--- src/rtl/uart_peripheral_pkg.sv ---
`default_nettype none
// +----------------------------------------------------------------------+
// | uart_peripheral_pkg                                                  |
// | Register offsets, CON bit positions and FSM encodings for the UART.  |
// | Revision: 1.0                                                        |
// +----------------------------------------------------------------------+
package uart_peripheral_pkg;

    localparam logic [31:0] c_TXD_OFF = 32'd0;
    localparam logic [31:0] c_RXD_OFF = 32'd4;
    localparam logic [31:0] c_CON_OFF = 32'd8;

    localparam int c_CON_IRQ_RX     = 0;
    localparam int c_CON_IRQ_TX     = 1;
    localparam int c_CON_RX_VALID   = 2;
    localparam int c_CON_TX_BUSY    = 3;
    localparam int c_CON_OVERRUN    = 4;
    localparam int c_CON_TXDONE_CLR = 5;

    // Shared by the TX and RX state machines.
    localparam logic [1:0] c_ST_IDLE  = 2'd0;
    localparam logic [1:0] c_ST_START = 2'd1;
    localparam logic [1:0] c_ST_DATA  = 2'd2;
    localparam logic [1:0] c_ST_STOP  = 2'd3;

endpackage
`default_nettype wire

--- src/rtl/uart_peripheral_baud_counter.sv ---
`default_nettype none
// +----------------------------------------------------------------------+
// | uart_baud_counter                                                    |
// | Free-running 0..CLKS_PER_BIT-1 bit-period counter with restart.      |
// | Revision: 1.0                                                        |
// +----------------------------------------------------------------------+
module uart_baud_counter #(
    parameter int CLKS_PER_BIT = 434
) (
    input  logic clk,
    input  logic reset,
    input  logic i_restart,
    output logic o_tc,
    output logic o_half
);

    localparam int              c_CW   = $clog2(CLKS_PER_BIT);
    localparam logic [c_CW-1:0] c_TC   = c_CW'(CLKS_PER_BIT - 1);
    localparam logic [c_CW-1:0] c_HALF = c_CW'(CLKS_PER_BIT / 2);
    localparam logic [c_CW-1:0] c_ONE  = c_CW'(1);

    logic [c_CW-1:0] r_count;

    always_ff @(posedge clk or negedge reset) begin
        if (!reset) begin
            r_count <= '0;
        end else if (i_restart || (r_count == c_TC)) begin
            r_count <= '0;
        end else begin
            r_count <= r_count + c_ONE;
        end
    end

    assign o_tc   = (r_count == c_TC);
    assign o_half = (r_count == c_HALF);

endmodule
`default_nettype wire

--- src/rtl/uart_peripheral.sv ---
`default_nettype none
// +----------------------------------------------------------------------+
// | uart_peripheral                                                      |
// | Memory-mapped 8N1 UART (TXD/RXD/CON) on the MEM-stage peripheral bus.|
// | Revision: 1.0                                                        |
// +----------------------------------------------------------------------+
module uart_peripheral
    import uart_peripheral_pkg::*;
#(
    parameter int          CLKS_PER_BIT = 434,
    parameter logic [31:0] BASE_ADDR    = 32'h4000_0018
) (
    input  logic        clk,
    input  logic        reset,
    input  logic [31:0] Addr,
    input  logic [31:0] WriteData,
    input  logic        MemRead,
    input  logic        MemWrite,
    output logic [31:0] ReadData,
    input  logic        uart_rx,
    output logic        uart_tx,
    output logic        irq
);

    logic w_hit_txd, w_hit_rxd, w_hit_con;
    logic w_txd_wr, w_con_wr, w_rxd_rd, w_tx_accept, w_tx_busy;
    logic w_tx_tc, w_tx_half_unused, w_rx_tc, w_rx_half, w_rx_restart, w_rx_stop_ok;
    logic w_unused_wdata;
    logic [1:0] r_tx_state, w_tx_state_nxt, r_rx_state, w_rx_state_nxt;
    logic [7:0] r_tx_byte, r_rx_shift, r_rx_data;
    logic [2:0] r_tx_bit, r_rx_bit;
    logic [1:0] r_irq_en;
    logic       r_tx_done, r_rx_valid, r_overrun;
    logic       r_rx_meta, r_rx_sync, r_rx_prev;
    logic [31:0] w_con_word;

    assign w_hit_txd      = (Addr == BASE_ADDR + c_TXD_OFF);
    assign w_hit_rxd      = (Addr == BASE_ADDR + c_RXD_OFF);
    assign w_hit_con      = (Addr == BASE_ADDR + c_CON_OFF);
    assign w_txd_wr       = MemWrite & w_hit_txd;
    assign w_con_wr       = MemWrite & w_hit_con;
    assign w_rxd_rd       = MemRead & w_hit_rxd;
    assign w_tx_busy      = (r_tx_state != c_ST_IDLE);
    assign w_tx_accept    = w_txd_wr & ~w_tx_busy;
    assign w_unused_wdata = ^WriteData[31:8];

    uart_baud_counter #(.CLKS_PER_BIT(CLKS_PER_BIT)) u_tx_baud (
        .clk       (clk),
        .reset     (reset),
        .i_restart (~w_tx_busy),
        .o_tc      (w_tx_tc),
        .o_half    (w_tx_half_unused)
    );

    // ---------------- transmitter ----------------
    always_ff @(posedge clk or negedge reset) begin
        if (!reset) r_tx_state <= c_ST_IDLE;
        else        r_tx_state <= w_tx_state_nxt;
    end

    always_comb begin
        w_tx_state_nxt = r_tx_state;
        case (r_tx_state)
            c_ST_IDLE:  if (w_txd_wr) w_tx_state_nxt = c_ST_START;
            c_ST_START: if (w_tx_tc) w_tx_state_nxt = c_ST_DATA;
            c_ST_DATA:  if (w_tx_tc && (r_tx_bit == 3'd7)) w_tx_state_nxt = c_ST_STOP;
            default:    if (w_tx_tc) w_tx_state_nxt = c_ST_IDLE;
        endcase
    end

    always_ff @(posedge clk or negedge reset) begin
        if (!reset) begin
            r_tx_byte <= '0;
            r_tx_bit  <= '0;
            r_tx_done <= 1'b0;
        end else begin
            if (w_tx_accept) begin
                r_tx_byte <= WriteData[7:0];
                r_tx_bit  <= '0;
            end else if ((r_tx_state == c_ST_DATA) && w_tx_tc) begin
                r_tx_bit <= r_tx_bit + 3'd1;
            end
            if ((r_tx_state == c_ST_STOP) && w_tx_tc) r_tx_done <= 1'b1;
            else if (w_tx_accept || (w_con_wr && WriteData[c_CON_TXDONE_CLR])) r_tx_done <= 1'b0;
        end
    end

    // Decoded straight from state so an async reset forces the line idle at once.
    always_comb begin
        uart_tx = 1'b1;
        case (r_tx_state)
            c_ST_START: uart_tx = 1'b0;
            c_ST_DATA:  uart_tx = r_tx_byte[r_tx_bit];
            default:    uart_tx = 1'b1;
        endcase
    end

    // ---------------- receiver ----------------
    always_ff @(posedge clk or negedge reset) begin
        if (!reset) begin
            r_rx_meta <= 1'b1;
            r_rx_sync <= 1'b1;
            r_rx_prev <= 1'b1;
        end else begin
            r_rx_meta <= uart_rx;
            r_rx_sync <= r_rx_meta;
            r_rx_prev <= r_rx_sync;
        end
    end

    // Restarting on the start-bit midpoint makes every later tc land mid-bit.
    assign w_rx_restart = (r_rx_state == c_ST_IDLE) | ((r_rx_state == c_ST_START) & w_rx_half);
    assign w_rx_stop_ok = (r_rx_state == c_ST_STOP) & w_rx_tc & r_rx_sync;

    uart_baud_counter #(.CLKS_PER_BIT(CLKS_PER_BIT)) u_rx_baud (
        .clk       (clk),
        .reset     (reset),
        .i_restart (w_rx_restart),
        .o_tc      (w_rx_tc),
        .o_half    (w_rx_half)
    );

    always_ff @(posedge clk or negedge reset) begin
        if (!reset) r_rx_state <= c_ST_IDLE;
        else        r_rx_state <= w_rx_state_nxt;
    end

    always_comb begin
        w_rx_state_nxt = r_rx_state;
        case (r_rx_state)
            c_ST_IDLE:  if (r_rx_prev && !r_rx_sync) w_rx_state_nxt = c_ST_START;
            c_ST_START: if (w_rx_half) w_rx_state_nxt = r_rx_sync ? c_ST_IDLE : c_ST_DATA;
            c_ST_DATA:  if (w_rx_tc && (r_rx_bit == 3'd7)) w_rx_state_nxt = c_ST_STOP;
            default:    if (w_rx_tc) w_rx_state_nxt = c_ST_IDLE;
        endcase
    end

    always_ff @(posedge clk or negedge reset) begin
        if (!reset) begin
            r_rx_shift <= '0;
            r_rx_bit   <= '0;
            r_rx_data  <= '0;
            r_rx_valid <= 1'b0;
            r_overrun  <= 1'b0;
            r_irq_en   <= '0;
        end else begin
            if (r_rx_state == c_ST_IDLE) begin
                r_rx_bit <= '0;
            end else if ((r_rx_state == c_ST_DATA) && w_rx_tc) begin
                r_rx_shift <= {r_rx_sync, r_rx_shift[7:1]};
                r_rx_bit   <= r_rx_bit + 3'd1;
            end
            if (w_rx_stop_ok) begin
                r_rx_data  <= r_rx_shift;
                r_rx_valid <= 1'b1;
            end else if (w_rxd_rd) begin
                r_rx_valid <= 1'b0;
            end
            // A byte landing on the same edge as the RXD read replaces it cleanly.
            if (w_rx_stop_ok && r_rx_valid && !w_rxd_rd) r_overrun <= 1'b1;
            else if (w_con_wr && WriteData[c_CON_OVERRUN]) r_overrun <= 1'b0;
            if (w_con_wr) r_irq_en <= WriteData[1:0];
        end
    end

    // ---------------- bus read / irq ----------------
    always_comb begin
        w_con_word = '0;
        w_con_word[c_CON_IRQ_RX]   = r_irq_en[0];
        w_con_word[c_CON_IRQ_TX]   = r_irq_en[1];
        w_con_word[c_CON_RX_VALID] = r_rx_valid;
        w_con_word[c_CON_TX_BUSY]  = w_tx_busy;
        w_con_word[c_CON_OVERRUN]  = r_overrun;
    end

    always_comb begin
        ReadData = '0;
        if (MemRead) begin
            if (w_hit_rxd)      ReadData = {24'b0, r_rx_data};
            else if (w_hit_con) ReadData = w_con_word;
        end
    end

    assign irq = (r_irq_en[0] & r_rx_valid) | (r_irq_en[1] & r_tx_done);

endmodule
`default_nettype wire

--- config.mk ---
export PLATFORM = asap7
export DESIGN_NAME = uart_peripheral
export DESIGN_NICKNAME = d
export VERILOG_FILES = /design/src/rtl/uart_peripheral_pkg.sv /design/src/rtl/uart_peripheral_baud_counter.sv /design/src/rtl/uart_peripheral.sv
export SDC_FILE = /design/constraint.sdc
export NUM_CORES = 1
export LEC_CHECK = 0
export ABC_CLOCK_PERIOD_IN_PS = 630
export BUFFER_PORTS_ARGS = -buffer_cell BUFx2_ASAP7_75t_R
export CAP_MARGIN = 20
export CORE_MARGIN = 1.5
export CORE_UTILIZATION = 59
export CORNER = TC
export CTS_BUF_LIST = BUFx8_ASAP7_75t_R
export CTS_CLUSTER_DIAMETER = 25
export DETAILED_ROUTE_END_ITERATION = 8
export PLACE_DENSITY = 0.89
export SLEW_MARGIN = 10
export SYNTH_ARGS = -nofsm -noshare
export SYNTH_HDL_FRONTEND = slang
export SYNTH_SLANG_ARGS = --single-unit
--- constraint.sdc ---
# times in ps, capacitances in fF
create_clock -name clk -period 630 [get_ports clk]
set_input_delay 94.5 -clock clk [delete_from_list [all_inputs] [get_ports clk]]
set_output_delay 94.5 -clock clk [all_outputs]
set_load 10 [all_outputs]
# Word level (Yosys, flattened, before mapping)
# Cells that the tools add are included.
# Widths: inputs -> output; s select.
# op_classes
reduce_logical,28
n_addsub,4
order_cmp,1
n_eq_ne,20
bitwise,13
muxes,29
# op_table
operator,n
$eq 32x31->1 const B,3
$add 9x1->9 const B,2
$eq 9x9->1 const B,2
$mux 2,9
$mux 9,2
$mux 8,2
$mux 3,4
$pmux 2 s3,2
$reduce_bool 2->1,6
$logic_and 1x1->1,10
$ne 2x2->1 const B,5
$and 1x1->1,9
$eq 9x8->1 const B,1
$eq 2x2->1 const B,4
$reduce_and 4->1,2
$mux 1,7
$add 3x1->3 const B,2
$eq 3x3->1 const B,2
$mux 5,1
$eq 2x1->1 const B,2
$logic_not 2->1,2
$lt 3x4->1 const B,1
$reduce_bool 4->1,1
$bmux 1 s3,1
other kinds (8),13
# totals
word_cells,111
register_bits,60
input_bits,69

# Logic depth before layout (Yosys ltp)
# Gate-level depths: netlist (run 1).
# depth
depth_word,6
ltp_mapped,7
mapped_depth_nobuf,5

# Cells and area by module
# Synthesis (run 1) repeated with hierarchy kept, for this count alone.
# hier_totals
cells_unflattened,345
area_unflattened_um2,48.274
# modules_own_cells
module,cells_per_inst,seq_area_each_um2,area_each_um2,n_inst
uart_peripheral,261,15.921,35.036,1
uart_baud_counter,42,3.412,6.619,2

# Worst setup path before layout (run 1)
# OpenSTA, ideal clock, no wires.
# synth_timing
kind,input port to output port
start,input Addr[26]
end,output ReadData[0]
n_path_buf,1
required_time_ps,535.5
path_slack_ps,202.6
arrival_time_ps,332.9
stages,6
path_cell_list,OR4x1 -> OR5x1 -> OR3x1 -> OR4x1 -> BUFx3 -> OAI22x1
# synth_between
elab_chain_cells,4
elab_cells_between_ends,5
cone_classes,eq/ne: 2; mux: 3
# synth_lines
element,line_no,source
start: declaration,uart_peripheral.sv:15,"input logic [31:0] Addr,"
$eq 32x31->1,uart_peripheral.sv:39,assign w_hit_con = (Addr == BASE_ADDR + c_CON_OFF);
$mux 5,uart_peripheral.sv:180,else if (w_hit_con) ReadData = w_con_word;
$mux 8 *,uart_peripheral.sv:179,"if (w_hit_rxd) ReadData = {24'b0, r_rx_data};"
$mux 8 *,uart_peripheral.sv:178,if (MemRead) begin
end: declaration,uart_peripheral.sv:19,"output logic [31:0] ReadData,"
# Mark *: on every way between the ends. The rest lies on a longest branch, timed or not.

# Worst setup path in the final report (run 1)
# layout_timing
start,input Addr[26]
end,output ReadData[2]
# The elaborated chain is that of the path after synthesis.

==> run metrics, run 1 <==
status completed; Final Skew roughly 2.8 ps; Die Y 12.0 µm; area growth from synthesis to layout 19.0%; number of buffers created by CTS 9; nets@finish 516; clock transition at the registers of the reported paths ~15 ps; Synth Instances 332; placed cells 500; Power per Cell Area around 4200 nW/µm²; fraction of layout cells with a size suffix above 1 0.294; placeable core area between 70 and 80 µm²; Peak VDD IR 1910 µV; sequential cell area 22.7 µm²; htree depth 3; worst setup path start Addr[26]; Avg WL per Cell 1.76 µm; first-pass GRT wire length between 1 and 1.5 mm; CP Class in -> out; Leakage between 40 and 50 nW; syn avg cell area 0.143 µm²; vias in the first global route roughly 3,100; Post-DRT Antenna Nets 0; Max stage delay on crit path 79 ps; Clock Path Buffers 2; vias after detailed routing 3,395; Post-CTS Resized 0; sequential fraction of the synthesis area 0.479; Filler Cell Count a little under 400; Rel. slew slack 0.492; CTS sink cnt 60; DRC 0; Cell variety after synth 28; worst skew pair latency 52 ps; delay-heaviest family, CP simple AND/OR/NAND/NOR gates; clk root buf BUFx8; register-to-register setup slack 318 ps; setup TNS 0 ps; post-route cell area 56.5 µm²; Yosys warning count 1; First DRT Iteration DRCs 119; Worst Path Arrival 385 ps; CP Capture Point ReadData[2]; synthesized area approximately 47 µm²; Synth area leaders DFFASRHQNx1 48%, AOI21x1 4.9%, OR4x1 4.7%; via/cell ratio around 6.6; r2r endpoint r_rx_bit[2]$_DFFE_PN0P_; hold buffers post-CTS 0; area of the multi-input gates 20.5 µm²; #FFs+latches synth 60; top_reg_cell synth DFFASRHQNx1; Port Buffers 54; largest net degree at the start of global routing 36; Synth top cells by count 60 x DFFASRHQNx1, 35 x INVx1, 30 x BUFx2, 22 x OR4x1, 21 x AND2x2; share of the synthesized area in the top cell type 0.479; min-delay src uart_rx; Overflow after GRT 0; WL final about 910 µm; antenna fix cells 0; Die Wd between 10 and 15 µm; Worst Hold Class in -> reg; post-layout minimum cycle time approximately 480 ps; worst reg2reg path startpoint u_rx_baud.r_count[6]$_DFF_PN0_; Max Freq 2090 MHz; I/O pins 103; Synth area leader DFFASRHQNx1; Max-Cap Viols 0; Slew Limit Fails 0; async set-reset flop share out of synthesis 1.00; initial core utilization 0.616; Worst setup EP type output port; final setup fails 0; CP Max Fanout 10; GP Congestion 0.541; CP max-delay cell OR4x1; gr usage total 0.0791; R2R depth 5; row count 32; final hold vios 0; CP Depth 7; post-route insts no fill 516; crit path cell chain BUFx2 > OR4x1 > OR5x1 > OR3x1 > OR4x1 > OAI22x1 > BUFx2; DRT Pass-1 Iters 3; WHS 42.9 ps; CTS tree built; setup bufs post-CTS 0; worst-margin pin slew about 160 ps; most common cell in the netlist DFFASRHQNx1; buffers plus inverters on the worst setup path 2; RSZ-0062 raised after global routing no; Detailed Place HPWL 700 µm; startpoint class of the critical path input port; final period utilization 0.761; Worst Path Required 536 ps; die area 143 µm²; placed cell areas 54.4 µm²
[layer usage]
metal,up-vias,share of wire,routed length (µm),global-route usage
M4,42,0.11,104,0.0260
M7,-,0,0,0
M3,246,0.48,435,0.154
M2,1844,0.37,334,0.182
M6,0,0,0,0
M1,1263,-,-,-
M5,0,0.036,33,0.0265
[placed cells by master (no fill, tap or decap), drive strengths merged]
master | synthesis | final
AO22 | 1 | 1
OR2 | 9 | 9
TIELO | 1 | 24
INV | 35 | 42
XNOR2 | 4 | 4
OR5 | 6 | 6
AND4 | 2 | 2
DFFASRHQN | 60 | 60
OAI21 | 8 | 8
OR4 | 22 | 22
NOR2 | 12 | 12
NOR3 | 1 | 1
AO221 | 2 | 2
OR3 | 19 | 19
AOI21 | 20 | 20
AND5 | 1 | 1
XOR2 | 3 | 3
OA211 | 6 | 6
TIEHI | 1 | 60
OAI22 | 5 | 5
AND3 | 16 | 16
AO21 | 6 | 6
OA21 | 19 | 19
BUF | 33 | 64
AND2 | 21 | 21
NAND2 | 19 | 19
[sequential cells by signal, indices dropped and copies added, names as in the netlist]
name,cells
r_tx_done,1
r_rx_shift,8
u_tx_baud.r_count,9
r_rx_prev,1
u_rx_baud.r_count,9
r_overrun,1
r_rx_meta,1
r_rx_state,2
r_tx_state,2
r_tx_bit,3
r_rx_valid,1
r_rx_data,8
r_rx_bit,3
r_tx_byte,8
r_irq_en,2
r_rx_sync,1
[kinds of logic after synthesis]
group / synth area share
simple gates: 0.249
buf+inv: 0.0863
compound gates: 0.160
flops: 0.479
xor+xnor: 0.0237
other cells: 0.00184
[worst min-delay path by stage]
stage / to / slack (ps) / depth (start not counted)
4_1_cts: r_rx_meta$_DFF_PN1_ / 43 / 1
3_3_place_gp: r_rx_sync$_DFF_PN1_ / 47 / 1
5_1_grt: r_rx_meta$_DFF_PN1_ / 41 / 1
3_5_place_dp: r_rx_sync$_DFF_PN1_ / 47 / 1
2_1_floorplan: r_rx_sync$_DFF_PN1_ / 47 / 1
6_report: r_rx_meta$_DFF_PN1_ / 43 / 1
[area by class of cell]
| cell class | instances | area share |
|---|---|---|
| Tap cell | 64 | 0.0331 |
| Multi-Input combinational cell | 202 | 0.364 |
| Sequential cell | 60 | 0.403 |
| Inverter | 35 | 0.0271 |
| Clock inverter | 7 | 0.00904 |
| Tie cell | 84 | 0.0651 |
| Clock buffer | 9 | 0.0279 |
| Timing Repair Buffer | 55 | 0.0713 |
[metrics by stage]
stage / util / power, mW / setup WS [ps]
2_1_floorplan: - / 0.132 / 203
3_3_place_gp: 0.706 / 0.139 / 152
3_5_place_dp: 0.706 / 0.140 / 151
4_1_cts: 0.733 / 0.237 / 151
5_1_grt: 0.733 / 0.244 / 143
6_report: 0.733 / 0.237 / 151
[power by group]
| group | leakage, nW | internal, mW | switching [mW] |
|---|---|---|---|
| Clock | 2.69 | 0.0524 | 0.0453 |
| Sequential | 9.35 | 0.0838 | 0.0112 |
| Combinational | 28.6 | 0.0179 | 0.0260 |
No activity file was read; power rests on OpenSTA's default activity.
==> run 2: changes to the inputs <==
- ABC_CLOCK_PERIOD_IN_PS: 630 -> 410
- CORE_UTILIZATION: 59 -> 50
- PLACE_DENSITY: 0.89 -> 0.8
- clock period: 630 -> 410 ps (I/O delays scaled with it)
==> run 2 against run 1 <==
Final cell count increased by 1.6%. Largest cell class unchanged. Global-route usage decreased by 1.2 points. Non-clock buffer count increased by 2. Highest routed layer unchanged. Count of clock-buffer cells in the layout rose by 2. Critical path type unchanged.
==> run metrics, run 2 (synthesis gave the netlist of run 1 again) <==
setup bufs post-CTS 0 (unchanged); Worst Path Arrival 328 ps (-57 ps); WHS 9.75 ps (-33.2 ps); RSZ-0062 raised after global routing no; placed cell areas 54.8 µm² (+0.86%); Power per Cell Area 6540 nW/µm² (+56%); CTS tree built; Post-CTS Resized 0 (unchanged); Clock Path Buffers 2 (unchanged); CP Class in -> out; overall power 0.373 mW (+58%); die area 162 µm² (+13%); antenna fix cells 0 (unchanged); CP Max Fanout 10 (unchanged); I/O pins 103 (unchanged); final period utilization 0.950; Max-Cap Viols 0 (unchanged); final setup fails 0 (unchanged); gr usage total 0.0674 (-0.0118); GP Congestion 0.523 (-3.4%); Max Freq approximately 2600 MHz; via/cell ratio 6.42 (-2.4%); buffers plus inverters on the worst setup path 3 (+1); vias in the first global route 3,074 (-0.84%); worst-margin pin slew 182 ps (+19.9 ps); Die Y 12.7 µm (+6.5%); CP max-delay cell OR5x1; vias after detailed routing 3,365 (-0.88%); post-layout minimum cycle time 390 ps; DRT Pass-1 Iters 2 (-1); delay-heaviest family, CP simple AND/OR/NAND/NOR gates; most frequent cells in the layout 60 x DFFASRHQNx1, 60 x TIEHIx1, 54 x BUFx2; Final Skew 2.69 ps (-0.115 ps); dpl ws 21.0 ps (-130 ps); row count 35 (+9.4%); Leakage 41.7 nW (+2.4%); CTS sink cnt 60 (unchanged); placeable core area 91.9 µm² (+19%); Peak VDD IR 2410 µV (+26%); post-route cell area 57.1 µm² (+1.1%); Overflow after GRT 0 (unchanged); startpoint class of the critical path input port; crit path cell chain BUFx2 > OR4x1 > OR5x1 > OR3x1 > OR4x1 > BUFx6f > OAI22x1 > BUFx2; Post-DRT Antenna Nets 0 (unchanged); Port Buffers 54 (unchanged); clk root buf BUFx8; First DRT Iteration DRCs 90 (-24%); final setup margin 20.4 ps (-130 ps); nets@finish 518 (+0.39%); number of buffers created by CTS 9 (unchanged); Rel. slew slack 0.430 (-0.0622); WL final 891 µm (-1.8%); largest net degree at the start of global routing 41 (+14%); Worst Path Required 349 ps (-187 ps); final hold vios 0 (unchanged); setup TNS 0 ps (unchanged); fraction of layout cells with a size suffix above 1 0.295 (+0.000906); Avg WL per Cell 1.70 µm (-3.3%); area growth from synthesis to layout 20.3%; Max stage delay on crit path 55 ps (-24 ps); initial core utilization 0.517 (-0.0998); Detailed Place HPWL 679 µm (-3.0%); status completed; htree depth 3 (unchanged); hold buffers post-CTS 0 (unchanged); worst skew pair latency 52 ps (about the same); Slew Limit Fails 0 (unchanged); Largest regs u_rx_baud.r_count (9), u_tx_baud.r_count (9); Worst Hold Class in -> reg; Worst setup EP type output port; DRC 0 (unchanged); clock transition at the registers of the reported paths 15 ps (about the same); first-pass GRT wire length 1.45 mm (+0.35%); Die Wd 12.7 µm (+6.5%)
run 2: cell count changes in the layout (fill, tap and decap cells not counted), sizes merged:
| cell | previous run | this run |
|---|---|---|
| INV | 42 | 40 |
| BUF | 64 | 68 |
run 2: cell type report:
type | instances | area [µm²]
fillers | 491 | 34.8
flip-flops and latches | 60 | 22.7
multi-input cells | 202 | 20.5
repair buffers | 57 | 4.32
tie cells | 84 | 3.67
well taps | 70 | 2.04
clock buffers | 11 | 1.92
inverters | 35 | 1.53
clock inverters | 5 | 0.321
run 2: routing by layer:
metal | wire [µm] | track usage
M2 | 361 | 0.164
M7 | 0 | 0
M5 | 42 | 0.0327
M4 | 91 | 0.0185
M6 | 0 | 0
M3 | 396 | 0.119
run 2: power breakdown:
part	internal (mW)	switching (mW)	total (mW)
registers	0.129	0.0173	0.146
clock network	0.0941	0.0657	0.160
logic	0.0276	0.0394	0.0670
total	0.251	0.122	0.373
run 2: path summary, 6_finish.rpt:
path | slack, ps | cells past startpoint | endpoint | start
max | 20 | 8 | ReadData[2] | Addr[21]
min | 10 | 1 | r_rx_meta$_DFF_PN1_ | uart_rx
max reg2reg | 98 | 4 | r_tx_byte[3]$_DFFE_PN0P_ | r_tx_state[0]$_DFFE_PN0P_
min reg2reg | 47 | 1 | r_rx_sync$_DFF_PN1_ | r_rx_meta$_DFF_PN1_
max in group asynchronous | 272 | 2 | r_rx_shift[7]$_DFFE_PN0P_ | reset
min in group asynchronous | 37 | 1 | r_tx_byte[6]$_DFFE_PN0P_ | reset
run 2: per-stage QoR:
| step | std cells | util |
|---|---|---|
| final | 524 | 0.621 |
| after global routing | 524 | 0.621 |
| after CTS | 524 | 0.621 |
| after detailed placement | 508 | 0.597 |
| after global placement | 508 | 0.597 |
| after floorplan | 414 | - |
==> run 3: changes to the inputs <==
- ABC_CLOCK_PERIOD_IN_PS: 410 -> 360
- CORE_UTILIZATION: 50 -> 55
- GPL_ROUTABILITY_DRIVEN: default -> 0
- HOLD_SLACK_MARGIN: default -> 15.0
- PLACE_DENSITY: 0.8 -> 0.84
- clock period: 410 -> 360 ps (I/O delays scaled with it)
==> run 3 against run 2 <==
First-iteration DRC count increased by 8.9%. Die area decreased by 7.0%. Clock power increased by 13%. Critical path type unchanged. Count of clock-buffer cells in the layout decreased by 1. Flip-flop and latch count unchanged. Routed wire length increased by 6.4%. Worst hold slack improved by 9.4 ps. Final cell count increased by 0.95%. Via count increased by 2.3%. Register-to-register slack got worse by 49 ps.
==> run metrics, run 3 (synthesis gave the netlist of run 1 again) <==
Avg WL per Cell 1.79 µm (+5.4%); placed cells 510 (+0.39%); row count 33 (-5.7%); CP max-delay cell OR5x1; Max Freq 2810 MHz; largest net degree at the start of global routing 31 (-24%); post-layout util 0.705 (+0.0832); clock transition at the registers of the reported paths 14 ps (about the same); htree depth 3 (unchanged); Leakage 44.2 nW (+6.1%); worst-margin pin slew 142 ps (-40.4 ps); Worst Path Required 306 ps (-42 ps); Worst setup EP type output port; RSZ-0062 raised after global routing no; Worst Path Arrival 302 ps (-27 ps); area of the multi-input gates 20.5 µm² (unchanged); first-pass GRT wire length 1.52 mm (+5.2%); R2R depth 5 (+1); CTS tree built; Detailed Place HPWL 729 µm (+7.4%); sequential cell area 22.7 µm² (unchanged); post-route insts no fill 529 (+0.95%); Power per Cell Area 7370 nW/µm² (+13%); DRC 0 (unchanged); Post-DRT Antenna Nets 0 (unchanged); WL final 948 µm (+6.4%); buffers plus inverters on the worst setup path 3 (unchanged); Largest regs u_rx_baud.r_count (9), u_tx_baud.r_count (9); Clock Path Buffers 2 (unchanged); DRT Pass-1 Iters 4 (+2); WHS 19.1 ps (+9.36 ps); WHS Path Cells 2 (+1); most frequent cells in the layout 60 x DFFASRHQNx1, 60 x TIEHIx1, 48 x BUFx2; number of buffers created by CTS 9 (unchanged); die area 151 µm² (-7.0%); Worst Hold Class in -> reg; final setup fails 0 (unchanged); post-layout minimum cycle time 356 ps; crit path cell chain BUFx2 > OR4x1 > OR5x1 > OR3x1 > OR4x1 > BUFx6f > NOR2x1 > BUFx2; r2r endpoint r_rx_bit[2]$_DFFE_PN0P_; Slew Limit Fails 0 (unchanged); Final Skew 3.41 ps (+0.720 ps); clk root buf BUFx8; Peak VDD IR 2720 µV (+13%); Overflow after GRT 0 (unchanged); Rel. slew slack 0.557 (+0.126); Max stage delay on crit path 46 ps (-9 ps); hold path endpoint r_rx_meta$_DFF_PN1_; Die Y 12.3 µm (-3.6%); worst skew pair latency 53 ps (about the same); delay-heaviest family, CP simple AND/OR/NAND/NOR gates; I/O pins 103 (unchanged); min-delay src uart_rx; startpoint class of the critical path input port; Port Buffers 54 (unchanged); placeable core area 82.3 µm² (-10%); worst setup path start Addr[26]; final setup margin 4.47 ps (-15.9 ps); setup TNS 0 ps (unchanged); fraction of layout cells with a size suffix above 1 0.313 (+0.0180); status completed; worst reg2reg path startpoint u_rx_baud.r_count[6]$_DFF_PN0_; final hold vios 0 (unchanged); CP Max Fanout 5 (-5); Filler Cell Count 417 (-15%); register-to-register setup slack 49 ps (-49 ps); Die Wd 12.3 µm (-3.6%); antenna fix cells 0 (unchanged); CP Class in -> out; dpl ws -12.4 ps (-33.4 ps); vias after detailed routing 3,443 (+2.3%); via/cell ratio 6.51 (+1.4%); Max-Cap Viols 0 (unchanged); area growth from synthesis to layout 22.2%; First DRT Iteration DRCs 98 (+8.9%); initial core utilization 0.577 (+0.0602); CTS sink cnt 60 (unchanged); final period utilization 0.988; gr usage total 0.0775 (+0.0101); vias in the first global route 3,193 (+3.9%); nets@finish 527 (+1.7%)
==> run 3: worst register-to-register path: stages, from the launching register on <==
cell         delay [ps]
DFFASRHQNx1          73
INVx1                21
OR5x1                68
OR4x1                70
OR4x1                49
OAI21x1              10
==> run 3: cell type report <==
type                    count  share of cell area
inverters                  35              0.0267
repair buffers             66              0.0921
tie cells                  84              0.0634
clock buffers              10              0.0302
flip-flops and latches     60               0.392
clock inverters             6             0.00805
well taps                  66              0.0332
multi-input cells         202               0.354
==> run 3: layer usage <==
layer / global-route usage / up-vias / routed length, µm
M7: 0 / - / 0
M6: 0 / 0 / 0
M5: 0.0207 / 0 / 25
M4: 0.0291 / 34 / 117
M3: 0.151 / 278 / 455
M2: 0.179 / 1846 / 350
M1: - / 1285 / -
==> run 3: repair_timing <==
item / CTS / global route
endpoints found under the setup margin: 8 / 4
hold buffers: 1 / 0
gates cloned: 1 / 0
setup buffers: 0 / 1
hold endpoints to repair: 1 / 0
pin swaps: 3 / 0
gates resized for setup: 9 / 5
==> run 3: worst max path at each step <==
| stage | endpoint | slack [ps] | cells after the start |
|---|---|---|---|
| 2_1_floorplan | ReadData[0] | 14 | 6 |
| 3_3_place_gp | ReadData[2] | -11 | 8 |
| 3_5_place_dp | ReadData[2] | -12 | 8 |
| 4_1_cts | ReadData[3] | 3 | 8 |
| 5_1_grt | ReadData[5] | 0.6 | 8 |
| 6_report | ReadData[5] | 4 | 8 |
==> run 3: power breakdown <==
group / total [mW] / switching (mW) / internal, mW
sequential: 0.164 / 0.0169 / 0.147
combinational: 0.0829 / 0.0490 / 0.0339
clock: 0.181 / 0.0800 / 0.101
total: 0.427 / 0.146 / 0.281
==> run 3: through the flow <==
stage | power [mW] | area, µm²
after floorplan | 0.232 | 51.0
after global placement | 0.246 | 55.2
after detailed placement | 0.248 | 55.2
after CTS | 0.427 | 57.7
after global routing | 0.440 | 58.0
final | 0.427 | 58.0
